[src/rtl/lru_burst_arbiter.sv]
// Burst-locking arbiter for one crossbar destination port. The highest one-hot rank
// wins, the grant is held until the last-beat handshake, then ranks rotate LRU or stay frozen.
module lru_burst_arbiter #(
  parameter  int N_REQ = 8,
  localparam int IDX_W = $clog2(N_REQ)
) (
  input  logic                     clk,
  input  logic                     rstn,
  input  logic [N_REQ-1:0]         req,
  input  logic [N_REQ-1:0]         last,
  input  logic                     down_ready,
  input  logic                     lru_en,
  output logic [N_REQ-1:0]         gnt,
  output logic [IDX_W-1:0]         gnt_idx,
  output logic                     gnt_valid,
  output logic                     xfer_done,
  output logic [N_REQ*N_REQ-1:0]   rank_o
);

  // state  | meaning
  // IDLE   | no grant; arbitrate among active requesters each cycle
  // LOCKED | grant held for gnt_idx until its last-beat handshake
  typedef enum logic {IDLE, LOCKED} state_t;

  state_t           state;
  logic [N_REQ-1:0] rank     [N_REQ];
  logic [N_REQ-1:0] rank_lru [N_REQ];
  logic [IDX_W-1:0] win_idx;
  logic [N_REQ-1:0] win_rank;
  logic [N_REQ-1:0] rank_w;
  logic             hs;
  logic             burst_end;

  always_comb begin
    win_idx  = '0;
    win_rank = '0;
    for (int i = 0; i < N_REQ; i++) begin
      if (req[i] && (rank[i] > win_rank)) begin
        win_rank = rank[i];
        win_idx  = IDX_W'(i);
      end
    end
  end

  assign hs        = req[gnt_idx] & down_ready;
  assign burst_end = hs & last[gnt_idx];
  assign rank_w    = rank[gnt_idx];

  // Winner drops to lowest rank; everything that was below it moves up one place.
  always_comb begin
    rank_lru = rank;
    for (int i = 0; i < N_REQ; i++) begin
      if (rank[i] == rank_w)
        rank_lru[i] = N_REQ'(1);
      else if (rank[i] > rank_w)
        rank_lru[i] = rank[i];
      else
        rank_lru[i] = rank[i] << 1;
    end
  end

  always_comb begin
    rank_o = '0;
    for (int i = 0; i < N_REQ; i++)
      rank_o[i*N_REQ +: N_REQ] = rank[i];
  end

  always_ff @(posedge clk) begin
    if (!rstn) begin
      state     <= IDLE;
      gnt       <= '0;
      gnt_idx   <= '0;
      gnt_valid <= 1'b0;
      xfer_done <= 1'b0;
      for (int i = 0; i < N_REQ; i++)
        rank[i] <= N_REQ'(1) << i;
    end else begin
      xfer_done <= 1'b0;
      case (state)
        IDLE: begin
          if (|req) begin
            gnt       <= N_REQ'(1) << win_idx;
            gnt_idx   <= win_idx;
            gnt_valid <= 1'b1;
            state     <= LOCKED;
          end
        end
        LOCKED: begin
          if (burst_end) begin
            gnt       <= '0;
            gnt_idx   <= '0;
            gnt_valid <= 1'b0;
            xfer_done <= 1'b1;
            state     <= IDLE;
            if (lru_en)
              rank <= rank_lru;
          end
        end
        default: state <= IDLE;
      endcase
    end
  end

endmodule

[config.mk]
export PLATFORM = ihp-sg13g2
export DESIGN_NAME = lru_burst_arbiter
export DESIGN_NICKNAME = d
export VERILOG_FILES = /design/src/rtl/lru_burst_arbiter.sv
export SDC_FILE = /design/constraint.sdc
export NUM_CORES = 1
export LEC_CHECK = 0
export BUFFER_PORTS_ARGS = -buffer_cell sg13g2_buf_2
export CORE_MARGIN = 25
export CORE_UTILIZATION = 57
export CTS_BUF_LIST = sg13g2_buf_8
export CTS_CLUSTER_SIZE = 5
export DETAILED_ROUTE_END_ITERATION = 10
export GPL_TIMING_DRIVEN = 0
export PLACE_DENSITY = 0.85
export REMOVE_ABC_BUFFERS = 1
export SLEW_MARGIN = 20
export SYNTH_ARGS = -nofsm -noshare
export SYNTH_HDL_FRONTEND = slang
export SYNTH_SLANG_ARGS = --single-unit
[constraint.sdc]
create_clock -name clk -period 5.3 [get_ports clk]
set_input_delay 0 -clock clk [delete_from_list [all_inputs] [get_ports clk]]
set_output_delay 0 -clock clk [all_outputs]
set_load 0.02 [all_outputs]
After elaboration in Yosys (flattened, before gate mapping) --
Index checks and enable logic that the tools add are counted.
Cells by class: equality and inequality tests 18, magnitude comparators 18, bitwise gates (word level) 4, mux-type cells 50, reduce and logical (&&, ||, !) cells 19, shifts and indexed selects 1
Operators with widths (count):
- $mux W8 | 27
- $gt A8 B8 Y1 | 15
- $eq A8 B8 Y1 | 8
- $reduce_and A4 Y1 | 8
- $bmux W8 S3 | 1
- $mux W3 | 6
- $ne A2 B2 Y1 const B | 9
- $pmux W8 S2 | 1
- $gt A8 B1 Y1 const B | 1
- $logic_and A1 B1 Y1 | 8
- $mux W1 | 8
- $reduce_or A8 Y1 | 1
- $shl A1 B3 Y8 const A | 1
- $bmux W1 S3 | 2
- $pmux W3 S2 | 1
- $ge A4 B4 Y1 const B | 1
- $lt A3 B4 Y1 const B | 1
- $mux W2 | 2
- $not A3 Y4 | 1
- $pmux W1 S2 | 2
- $reduce_and A2 Y1 | 2
- $and A1 B1 Y1 | 2
- $ne A2 B1 Y1 const B | 1
- $not A1 Y1 | 1
Storage, ports and cells: bits in registers 78, logic and storage cells 123, bits of input ports 20

Depth between registers and ports, before layout --
Gate-level depths: netlist (run 1).
depth in word-level cells 27, mapped depth 45, gate-level depth less buffers 31

Worst setup path before layout (run 1) --
Ideal clock, no wire load.
path type register to register, start point register rank, in the netlist rank_o[4], end point register gnt[7], slack -0.295 ns, clock period less this slack 5.595 ns, data required time 5.182 ns, data arrival time 5.477 ns, stages on the path, launching flop included 43, library setup time 0.118 ns, cells stage by stage dfrbpq_1 > buf_8 > nand2b_2 > nand4_1 > a221oi_1 > nand4_1 > a221oi_1 > buf_4 > mux2_2 > buf_8 > xnor2_1 > and4_1 > a22oi_1 > buf_4 > nor2_2 > mux4_1 > or3_1 > or4_1 > [... 7 more ...] > mux2_2 > buf_8 > xnor2_1 > and4_1 > buf_2 > a21oi_2 > buf_8 > o21ai_1 > nand4_1 > nor4_2 > a21oi_2 > buf_4 > nand4_1 > nand4_1 > nor4_2 > a221oi_1 > nor3_2 > a21o_1
Between the ends: longest elaborated chain between the ends 27, elaborated cells between the ends (all ways) 33, classes of those cells order compare: 8; shift: 1; mux: 16; reduce/logical: 8
Ends and longest elaborated chain:
- start: declaration | RTL line 26 | logic [N_REQ-1:0] rank [N_REQ];
- start signal: indexed assignment | RTL line 76 | rank[i] <= N_REQ'(1) << i;
- start signal: assignment | RTL line 96 | rank <= rank_lru;
- $gt A8 B1 Y1 | RTL line 38 | if (req[i] && (rank[i] > win_rank)) begin
- $logic_and A1 B1 Y1 | RTL line 38
- $mux W8 (*) | RTL line 38
- $gt A8 B8 Y1 | RTL line 38
- $logic_and A1 B1 Y1 | RTL line 38
- $mux W8 | RTL line 38
- $gt A8 B8 Y1 | RTL line 38
- $logic_and A1 B1 Y1 | RTL line 38
- [... 11 more ...]
- $logic_and A1 B1 Y1 | RTL line 38
- $mux W8 | RTL line 38
- $gt A8 B8 Y1 | RTL line 38
- $logic_and A1 B1 Y1 | RTL line 38
- $mux W3 (*) | RTL line 38
- $shl A1 B3 Y8 (*) | RTL line 82 | gnt <= N_REQ'(1) << win_idx;
- $mux W8 (*) | RTL line 81 | if (|req) begin
- $pmux W8 S2 (*) | RTL line 79 | case (state)
- end signal: assignment | RTL line 82
- end: declaration | RTL line 13 | output logic [N_REQ-1:0] gnt,
Every way passes the cells marked *; elsewhere a longest branch is shown, timed or not. The select of a mux whose other input is x is not followed. A chain may end at the register's enable or synchronous reset.

Final worst setup path (run 1) --
start point register rank, in the netlist rank_o[12], end point register gnt[4]
Between the ends: longest elaborated chain between the ends 24, elaborated cells between the ends (all ways) 30, classes of those cells order compare: 7; shift: 1; mux: 15; reduce/logical: 7
Ends and longest elaborated chain (RTL line):
- $gt A8 B8 Y1 | 38
- $logic_and A1 B1 Y1 | 38
- $mux W8 | 38
- $gt A8 B8 Y1 | 38
- $logic_and A1 B1 Y1 | 38
- $mux W8 | 38
- $gt A8 B8 Y1 | 38
- $logic_and A1 B1 Y1 | 38
- [... 8 more ...]
- $logic_and A1 B1 Y1 | 38
- $mux W8 | 38
- $gt A8 B8 Y1 | 38
- $logic_and A1 B1 Y1 | 38
- $mux W3 (*) | 38
- $shl A1 B3 Y8 (*) | 82
- $mux W8 (*) | 81
- $pmux W8 S2 (*) | 79
Marks and branches as above.

==> run_results.csv, run 1 <==
group,metric,value,unit
die,core-area,0.0295,mm^2
route,drt-wirelength-per-cell,30.7,um
cells_and_area,antennaDiodeCount,0,
clock_network,cts_root_buf,"buf_8",
die,tap_cells,0,
clock_network,htree_num_levels,4,
route,dr_total_vias,11900,
timing,min_period,6660,ps
route,drc_errors,0,
worst_setup_path,r2r-start,"rank_o[12]$_SDFFE_PN0P_",
yosys,synth_area,0.0173,mm^2
power_and_ir_drop,leakage,0.709,uW
placed_design,dp_slack,-3550,ps
timing,skew,5.24,ps
cells_and_area,fill_cells,1424,
placed_design,gp_congestion,0.510,
yosys,synthSimpleGateAreaFrac,0.305,
timing,fmax,150,MHz
placed_design,dp_hpwl,38.6,mm
timing,final_hold_viol_count,0,
timing,drv_fanout,1,
worst_setup_path,critPathCaptureType,"flop",
worst_setup_path,crit_arrival,6760,ps
global_route,grt_max_degree,17,
die,io_pins,97,
worst_setup_path,crit_path_start_kind,"flop",
yosys,yosys_most_used_dff,"dfrbpq_1",
worst_hold_path,hold_path.startpoint,"down_ready",
yosys,yosys_warnings,1,
die,die_h,224,um
worst_setup_path,worstPathRequired,5400,ps
placed_design,io_buffer_count,96,
die,rows,45,
timing,worstMarginPinSlew,527,ps
timing,setup_viol,11,
yosys,seq_area_frac_synth,0.221,
route,drtAntennaViolNets,0,
worst_setup_path,critical_path.most_common_cell,"buf_8",
clock_network,clkSlewWorstSetupHoldPaths,30,ps
yosys,ys_top_cells_by_area,"dfrbpq_1 (22%), o21ai_1 (8.1%), a21oi_1 (5.4%)",
yosys,synth-compound-area-share,0.208,
yosys,yosys_register_bits,78,
yosys,synth-xor-area-share,0.0488,
global_route,antenna_found_initial,0,
cells_and_area,final_util,0.688,
die,dieArea,0.0502,mm^2
clock_network,cts_tree,"built",
die,chipWidth,224,um
yosys,synth.avg_cell_area,12.5,um^2
yosys,synth_comb_area_leader,"simple AND/OR/NAND/NOR gates",
timing,fin_ws,-1360,ps
timing,finalCritPeriodShare,1.26,
die,start_util,0.586,
cells_and_area,drive_gt1_frac,0.136,
yosys,yosys.cell_types.count,41,
timing,rsz0062_at_grt,"yes",
clock_network,clkLatencyLatePin,240,ps
timing,relSlewSlack,0.790,
status,status,"finished with violations",
clock_network,cts_hold_repair.buffers,0,
global_route,first_global_vias,10600,
worst_hold_path,holdCritPathClass,"input pin to flop",
worst_setup_path,startpoint,"rank_o[12]$_SDFFE_PN0P_",
route,drt_iter0_markers,1125,
power_and_ir_drop,power.density,81.2,mW/mm^2
worst_setup_path,slowest_delay,270,ps
cells_and_area,fin_area,0.0203,mm^2
status,failed_checks,"fanout limit, setup timing",
cells_and_area,multi_input_area,0.0115,mm^2
cells_and_area,final_nets,1719,
worst_setup_path,crit_slowest_cell,"mux4_1",
worst_setup_path,critPathKind,"flop to flop",
yosys,synth_top_area_frac,0.221,
global_route,grt.overflow.total,0,
yosys,synthCells,1377,
global_route,grt_pass1_wl,76.4,mm
yosys,synth_top_cell_by_area,"dfrbpq_1",
yosys,muxShareOfSynthArea,0.0964,
route,first_pass_iters,5,
clock_network,clockBufferDepth,2,
placed_design,placed_area,0.0184,mm^2
cells_and_area,syn_to_final_growth,17.5,%
power_and_ir_drop,ir_drop,0.00291,V
clock_network,numCtsBuffers,17,
route,postRouteWirelength,52.1,mm
cells_and_area,regArea,0.00383,mm^2
route,vias_per_cell,7.03,
worst_setup_path,worst-path-max-fanout,8,
clock_network,cts_sinks,78,
flow_run,cap_violations,0,
timing,slew_violations,0,
global_route,track_usage,0.130,
[synth_stat cells, types with 2 or more instances]
library cell / instances
a21o_1: 35
a21oi_1: 103
a21oi_2: 2
a221oi_1: 22
a22oi_1: 42
and2_1: 74
and3_1: 8
and4_1: 9
buf_1: 99
buf_16: 3
buf_2: 17
buf_4: 18
buf_8: 15
dfrbpq_1: 78
inv_1: 78
inv_2: 2
mux2_1: 44
mux2_2: 9
mux4_1: 18
nand2_1: 111
nand2_2: 3
nand2b_1: 27
nand3_1: 68
nand3b_1: 31
nand4_1: 32
nor2_1: 108
nor2b_1: 20
nor3_1: 23
nor4_1: 16
nor4_2: 4
o21ai_1: 154
or2_1: 23
or3_1: 14
or4_1: 4
xnor2_1: 45
xor2_1: 13
[cell type report]
cell class / count / area share
clock buffers: 17 / 0.0198
flip-flops and latches: 78 / 0.189
clock inverters: 2 / 0.000537
repair buffers: 378 / 0.174
multi-input cells: 1066 / 0.567
tie cells: 78 / 0.0279
inverters: 80 / 0.0217
[sequential cells by signal, indices dropped and copies added, names as in the netlist]
signal / flops
rank_o: 64
gnt_valid: 1
xfer_done: 1
gnt_idx: 3
gnt: 8
state: 1
[cells in the final DEF, fill, tap and decap left out, types with 8 or more instances in the layout]
cell        n
a22oi_1    42
and2_1     73
xor2_1     13
nand4_1    32
dfrbpq_1   74
a21oi_2    11
nor4_1     12
mux2_2     14
inv_1      79
a21o_1     34
nor2_1    106
o21ai_1   154
or2_1      22
buf_1     221
mux4_1     18
nand3b_1   31
xnor2_1    45
buf_8      41
and3_1      8
buf_2     120
mux2_1     39
or3_1      14
a21oi_1    94
nor4_2      8
tiehi      78
nand2_1   109
nor3_1     22
a221oi_1   22
nand3_1    68
nand2b_1   27
buf_4      10
nor2b_1    20
[report_power, final]
group	switching [uW]	internal (uW)	total [uW]
logic	246	199	445
clock network	165	234	399
registers	4.41	798	802
total	415	1230	1650
[repair_timing]
item	CTS	global route
pin swaps	50	48
setup buffers	82	39
endpoints found under the hold margin	0	0
setup endpoints to repair	11	11
resized for setup	115	26
[critical path: cells and delay by family, from the launching register on]
| kind | cells | cell delay, ps |
|---|---|---|
| and+or+nand+nor | 17 | 2370 |
| buffers and inverters | 16 | 1670 |
| AOI/OAI and AO/OA | 10 | 1540 |
| muxes | 3 | 620 |
| DFF | 1 | 190 |
| xor gates and xnor gates | 1 | 130 |
[through the flow]
step	std cells	setup TNS (ps)	hold slack (ps)	power (uW)
4_1_cts	1669	-10640	15.8	1610
3_5_place_dp	1577	-38690	245	1170
2_1_floorplan	1302	-35840	65.4	1070
6_report	1699	-14720	37.5	1650
5_1_grt	1699	-17410	31.2	1710
3_3_place_gp	1398	-61780	246	1150
[layer usage]
metal | GRT usage | up-vias | routed length [um]
Metal1 | - | 5443 | -
Metal2 | 0.317 | 5314 | 22600
Metal3 | 0.191 | 1147 | 21100
Metal4 | 0.0266 | 45 | 7940
Metal5 | 0 | - | 468
[logic make-up after synthesis]
kind of cell	count (synthesis)
AOI/OAI and AO/OA	359
DFF	78
buffers and inverters	232
and+or+nand+nor	578
muxes	71
other	1
xor gates and xnor gates	58
[path summary, 6_finish.rpt]
kind	end	slack [ps]	depth (start not counted)
max	gnt[4]$_SDFFE_PN0P_	-1360	47
min	xfer_done$_SDFF_PN0_	40	3
min reg2reg	gnt[3]$_SDFFE_PN0P_	280	2
max reg2reg	gnt[4]$_SDFFE_PN0P_	-1360	47
(Power assumes the default switching activity.)
==> run 2: changes to the inputs <==
--- a/config.mk
+++ b/config.mk
@@ -5,15 +5,18 @@
 export SDC_FILE = /design/constraint.sdc
 export NUM_CORES = 1
 export LEC_CHECK = 0
+export ABC_AREA = 1
 export BUFFER_PORTS_ARGS = -buffer_cell sg13g2_buf_2
+export CORE_ASPECT_RATIO = 1.5
 export CORE_MARGIN = 25
-export CORE_UTILIZATION = 57
+export CORE_UTILIZATION = 56
 export CTS_BUF_LIST = sg13g2_buf_8
 export CTS_CLUSTER_SIZE = 5
 export DETAILED_ROUTE_END_ITERATION = 10
 export GPL_TIMING_DRIVEN = 0
 export PLACE_DENSITY = 0.85
 export REMOVE_ABC_BUFFERS = 1
+export SKIP_LAST_GASP = 1
 export SLEW_MARGIN = 20
 export SYNTH_ARGS = -nofsm -noshare
 export SYNTH_HDL_FRONTEND = slang
==> run 2 against run 1 <==
Compared with the run above: the run still ends with fanout limit, setup timing unresolved; hold slack gained 86 ps; combinational power grew to 6.7 times the previous value; die area shrank 9.7%; setup slack gained 300 ps; via count shrank 12%; routed wire length shrank 15%; maximum frequency grew 4.7%; critical path depth grew 36; global-route usage shrank 0.32 points; clock-buffer cell count is the same; largest power group is now combinational logic.
==> run_results.csv, run 2 <==
group,metric,value,unit
placed_design,dp_hpwl,32.0,mm
cells_and_area,antennaDiodeCount,0,
timing,fin_ws,-1060,ps
timing,rsz0062_at_grt,"yes",
clock_network,clkLatencyLatePin,230,ps
timing,setup_viol,11,
global_route,grt_max_degree,17,
worst_setup_path,slowest_delay,210,ps
yosys,synth_top_cell_by_area,"dfrbpq_1",
worst_setup_path,crit_slowest_cell,"dfrbpq_2",
yosys,synthCells,1331,
worst_setup_path,critPathCaptureType,"flop",
cells_and_area,drive_gt1_frac,0.244,
die,dieArea,0.0453,mm^2
yosys,yosys_most_used_dff,"dfrbpq_1",
yosys,synth.avg_cell_area,11.1,um^2
worst_setup_path,crit_path_start_kind,"flop",
yosys,synth-xor-area-share,0.0118,
cells_and_area,final_common_cell,"nand2_1",
global_route,first_global_vias,9310,
yosys,yosys_register_bits,78,
route,postRouteWirelength,44.3,mm
cells_and_area,layout_common_cells,"nand2_1 (215), buf_1 (160), nand3_1 (157), nand2_2 (144), nor2_1 (122)",
worst_setup_path,worstPathRequired,5410,ps
route,drtAntennaViolNets,0,
power_and_ir_drop,p_total,4250,uW
cells_and_area,syn_to_final_growth,21.2,%
power_and_ir_drop,power.density,238,mW/mm^2
global_route,antenna_found_initial,0,
clock_network,cts_tree,"built",
yosys,synth_most_common_cell,"nand2_1",
worst_setup_path,crit_arrival,6460,ps
yosys,ys_top_cells_by_area,"dfrbpq_1 (26%), nand2_1 (14%), nand3_1 (9.7%)",
status,failed_checks,"fanout limit, setup timing",
yosys,yosys_warnings,1,
power_and_ir_drop,leakage,0.607,uW
clock_network,htree_num_levels,4,
die,tap_cells,0,
timing,finalCritPeriodShare,1.20,
yosys,muxShareOfSynthArea,0,
clock_network,cts_sinks,78,
clock_network,numCtsBuffers,17,
route,wirelength_metal2,20.1,mm
route,wl_metal4,7.58,mm
yosys,synthSimpleGateAreaFrac,0.468,
route,metal3_length,16.2,mm
die,rows,52,
die,core-area,0.0259,mm^2
timing,fmax,157,MHz
cells_and_area,largest_reg_flops,64,
clock_network,cts_root_buf,"buf_8",
worst_setup_path,critical_path.most_common_cell,"nand2_2",
placed_design,dp_slack,-2800,ps
die,io_pins,97,
global_route,grt.overflow.total,0,
route,dr_total_vias,10500,
die,start_util,0.569,
timing,skew,5.48,ps
route,vias_per_cell,6.48,
global_route,track_usage,0.126,
cells_and_area,final_util,0.690,
yosys,netlist_top_cells_count,"nand2_1 (275), nand3_1 (157), nor2_1 (141), inv_1 (114), a21oi_1 (102)",
flow_run,cap_violations,0,
cells_and_area,fill_cells,1314,
timing,slew_violations,0,
timing,worstMarginPinSlew,488,ps
worst_setup_path,worst-path-max-fanout,8,
timing,final_hold_viol_count,0,
timing,relSlewSlack,0.806,
route,first_pass_iters,5,
timing,drv_fanout,1,
clock_network,clockBufferDepth,2,
placed_design,gp_congestion,0.520,
route,drt-wirelength-per-cell,27.2,um
yosys,synth_top_area_frac,0.260,
yosys,synth_comb_area_leader,"simple AND/OR/NAND/NOR gates",
power_and_ir_drop,ir_drop,0.00744,V
timing,min_period,6360,ps
placed_design,io_buffer_count,96,
cells_and_area,fin_cells,1626,
yosys,yosys.cell_types.count,33,
placed_design,placedCellCount,1484,
worst_setup_path,critPathKind,"flop to flop",
die,die_h,249,um
die,chipWidth,182,um
global_route,grt_pass1_wl,65.2,mm
clock_network,clkSlewWorstSetupHoldPaths,30,ps
yosys,synth-compound-area-share,0.148,
cells_and_area,final_nets,1646,
timing,setup-tns-final,-10810,ps
status,status,"finished with violations",
worst_hold_path,holdCritPathClass,"input pin to flop",
route,drt_iter0_markers,1041,
yosys,seq_area_frac_synth,0.260,
yosys,synth_area,0.0147,mm^2
route,drc_errors,0,
## run 2: cell types whose count changed after synthesis, sizes merged, moves of 39 or more
| cell | before | now |
|---|---|---|
| buf | 152 | 92 |
| nor2 | 109 | 169 |
| inv | 80 | 119 |
| o21ai | 154 | 61 |
| mux2 | 53 | 0 |
| nand2 | 114 | 359 |
| nand3 | 68 | 157 |
| and2 | 74 | 9 |
## run 2: critical path: cells and delay by family (launching register included)
family	cells	cell delay (ps)
AND/OR/NAND/NOR	52	3330
flip-flops	1	210
buffers and inverters	21	1700
AO/OA/AOI/OAI	10	960
## run 2: report_power, final
group          switching (uW)  internal, uW
logic                    1820          1140
registers                25.8           853
clock network             174           235
total                    2020          2220
## run 2: path summary, 6_finish.rpt
kind / start / to / slack [ps] / cells past startpoint
worst max-delay path: rank_o[0]$_SDFFE_PN1P_ / gnt[3]$_SDFFE_PN0P_ / -1060 / 83
worst min-delay path: req[7] / state$_SDFF_PN0_ / 120 / 5
worst max register to register: rank_o[0]$_SDFFE_PN1P_ / gnt[3]$_SDFFE_PN0P_ / -1060 / 83
worst min register to register: gnt[5]$_SDFFE_PN0P_ / gnt[5]$_SDFFE_PN0P_ / 320 / 2
## run 2: layout make-up
| class | instances | area (um^2) | area share |
|---|---|---|---|
| clock inverter | 2 | 10.9 | 0.000610 |
| timing repair buffer | 291 | 2710 | 0.152 |
| inverter | 119 | 695 | 0.0390 |
| tie | 78 | 566 | 0.0317 |
| clock buffer | 17 | 401 | 0.0225 |
| multi-input combinational | 1041 | 9620 | 0.539 |
| sequential | 78 | 3840 | 0.215 |
## run 2: routing by layer
metal,vias to the layer above,track usage,part of all wire
Metal1,4925,-,-
Metal2,4620,0.339,0.45
Metal3,950,0.162,0.37
Metal4,43,0.0257,0.17
Metal5,-,0.00209,0.0090
## run 2: repair_timing
| action | 4_1_cts | 5_1_grt |
|---|---|---|
| setup buffers | 110 | 22 |
| pin swaps | 60 | 66 |
| setup endpoints to repair | 11 | 11 |
| resized for setup | 130 | 60 |
| hold buffers | 2 | 0 |
| hold endpoints to repair | 3 | 0 |
| gates cloned | 0 | 0 |
## run 2: metrics by stage
step                instance area, um^2  hold WS, ps
finish                            17800          124
global route                      17800          150
CTS                               17500          110
detailed placement                15700          199
global placement                  15100          205
floorplan                         14300         69.0
## run 2: cells by family (layout without fill, tap and decap cells)
group                     after synthesis  count (layout)
and+or+nand+nor                       806             806
AOI/OAI and AO/OA                     223             223
buffers and inverters                 211             429
DFF                                    78              78
xor gates and xnor gates               12              12
other                                   1              78
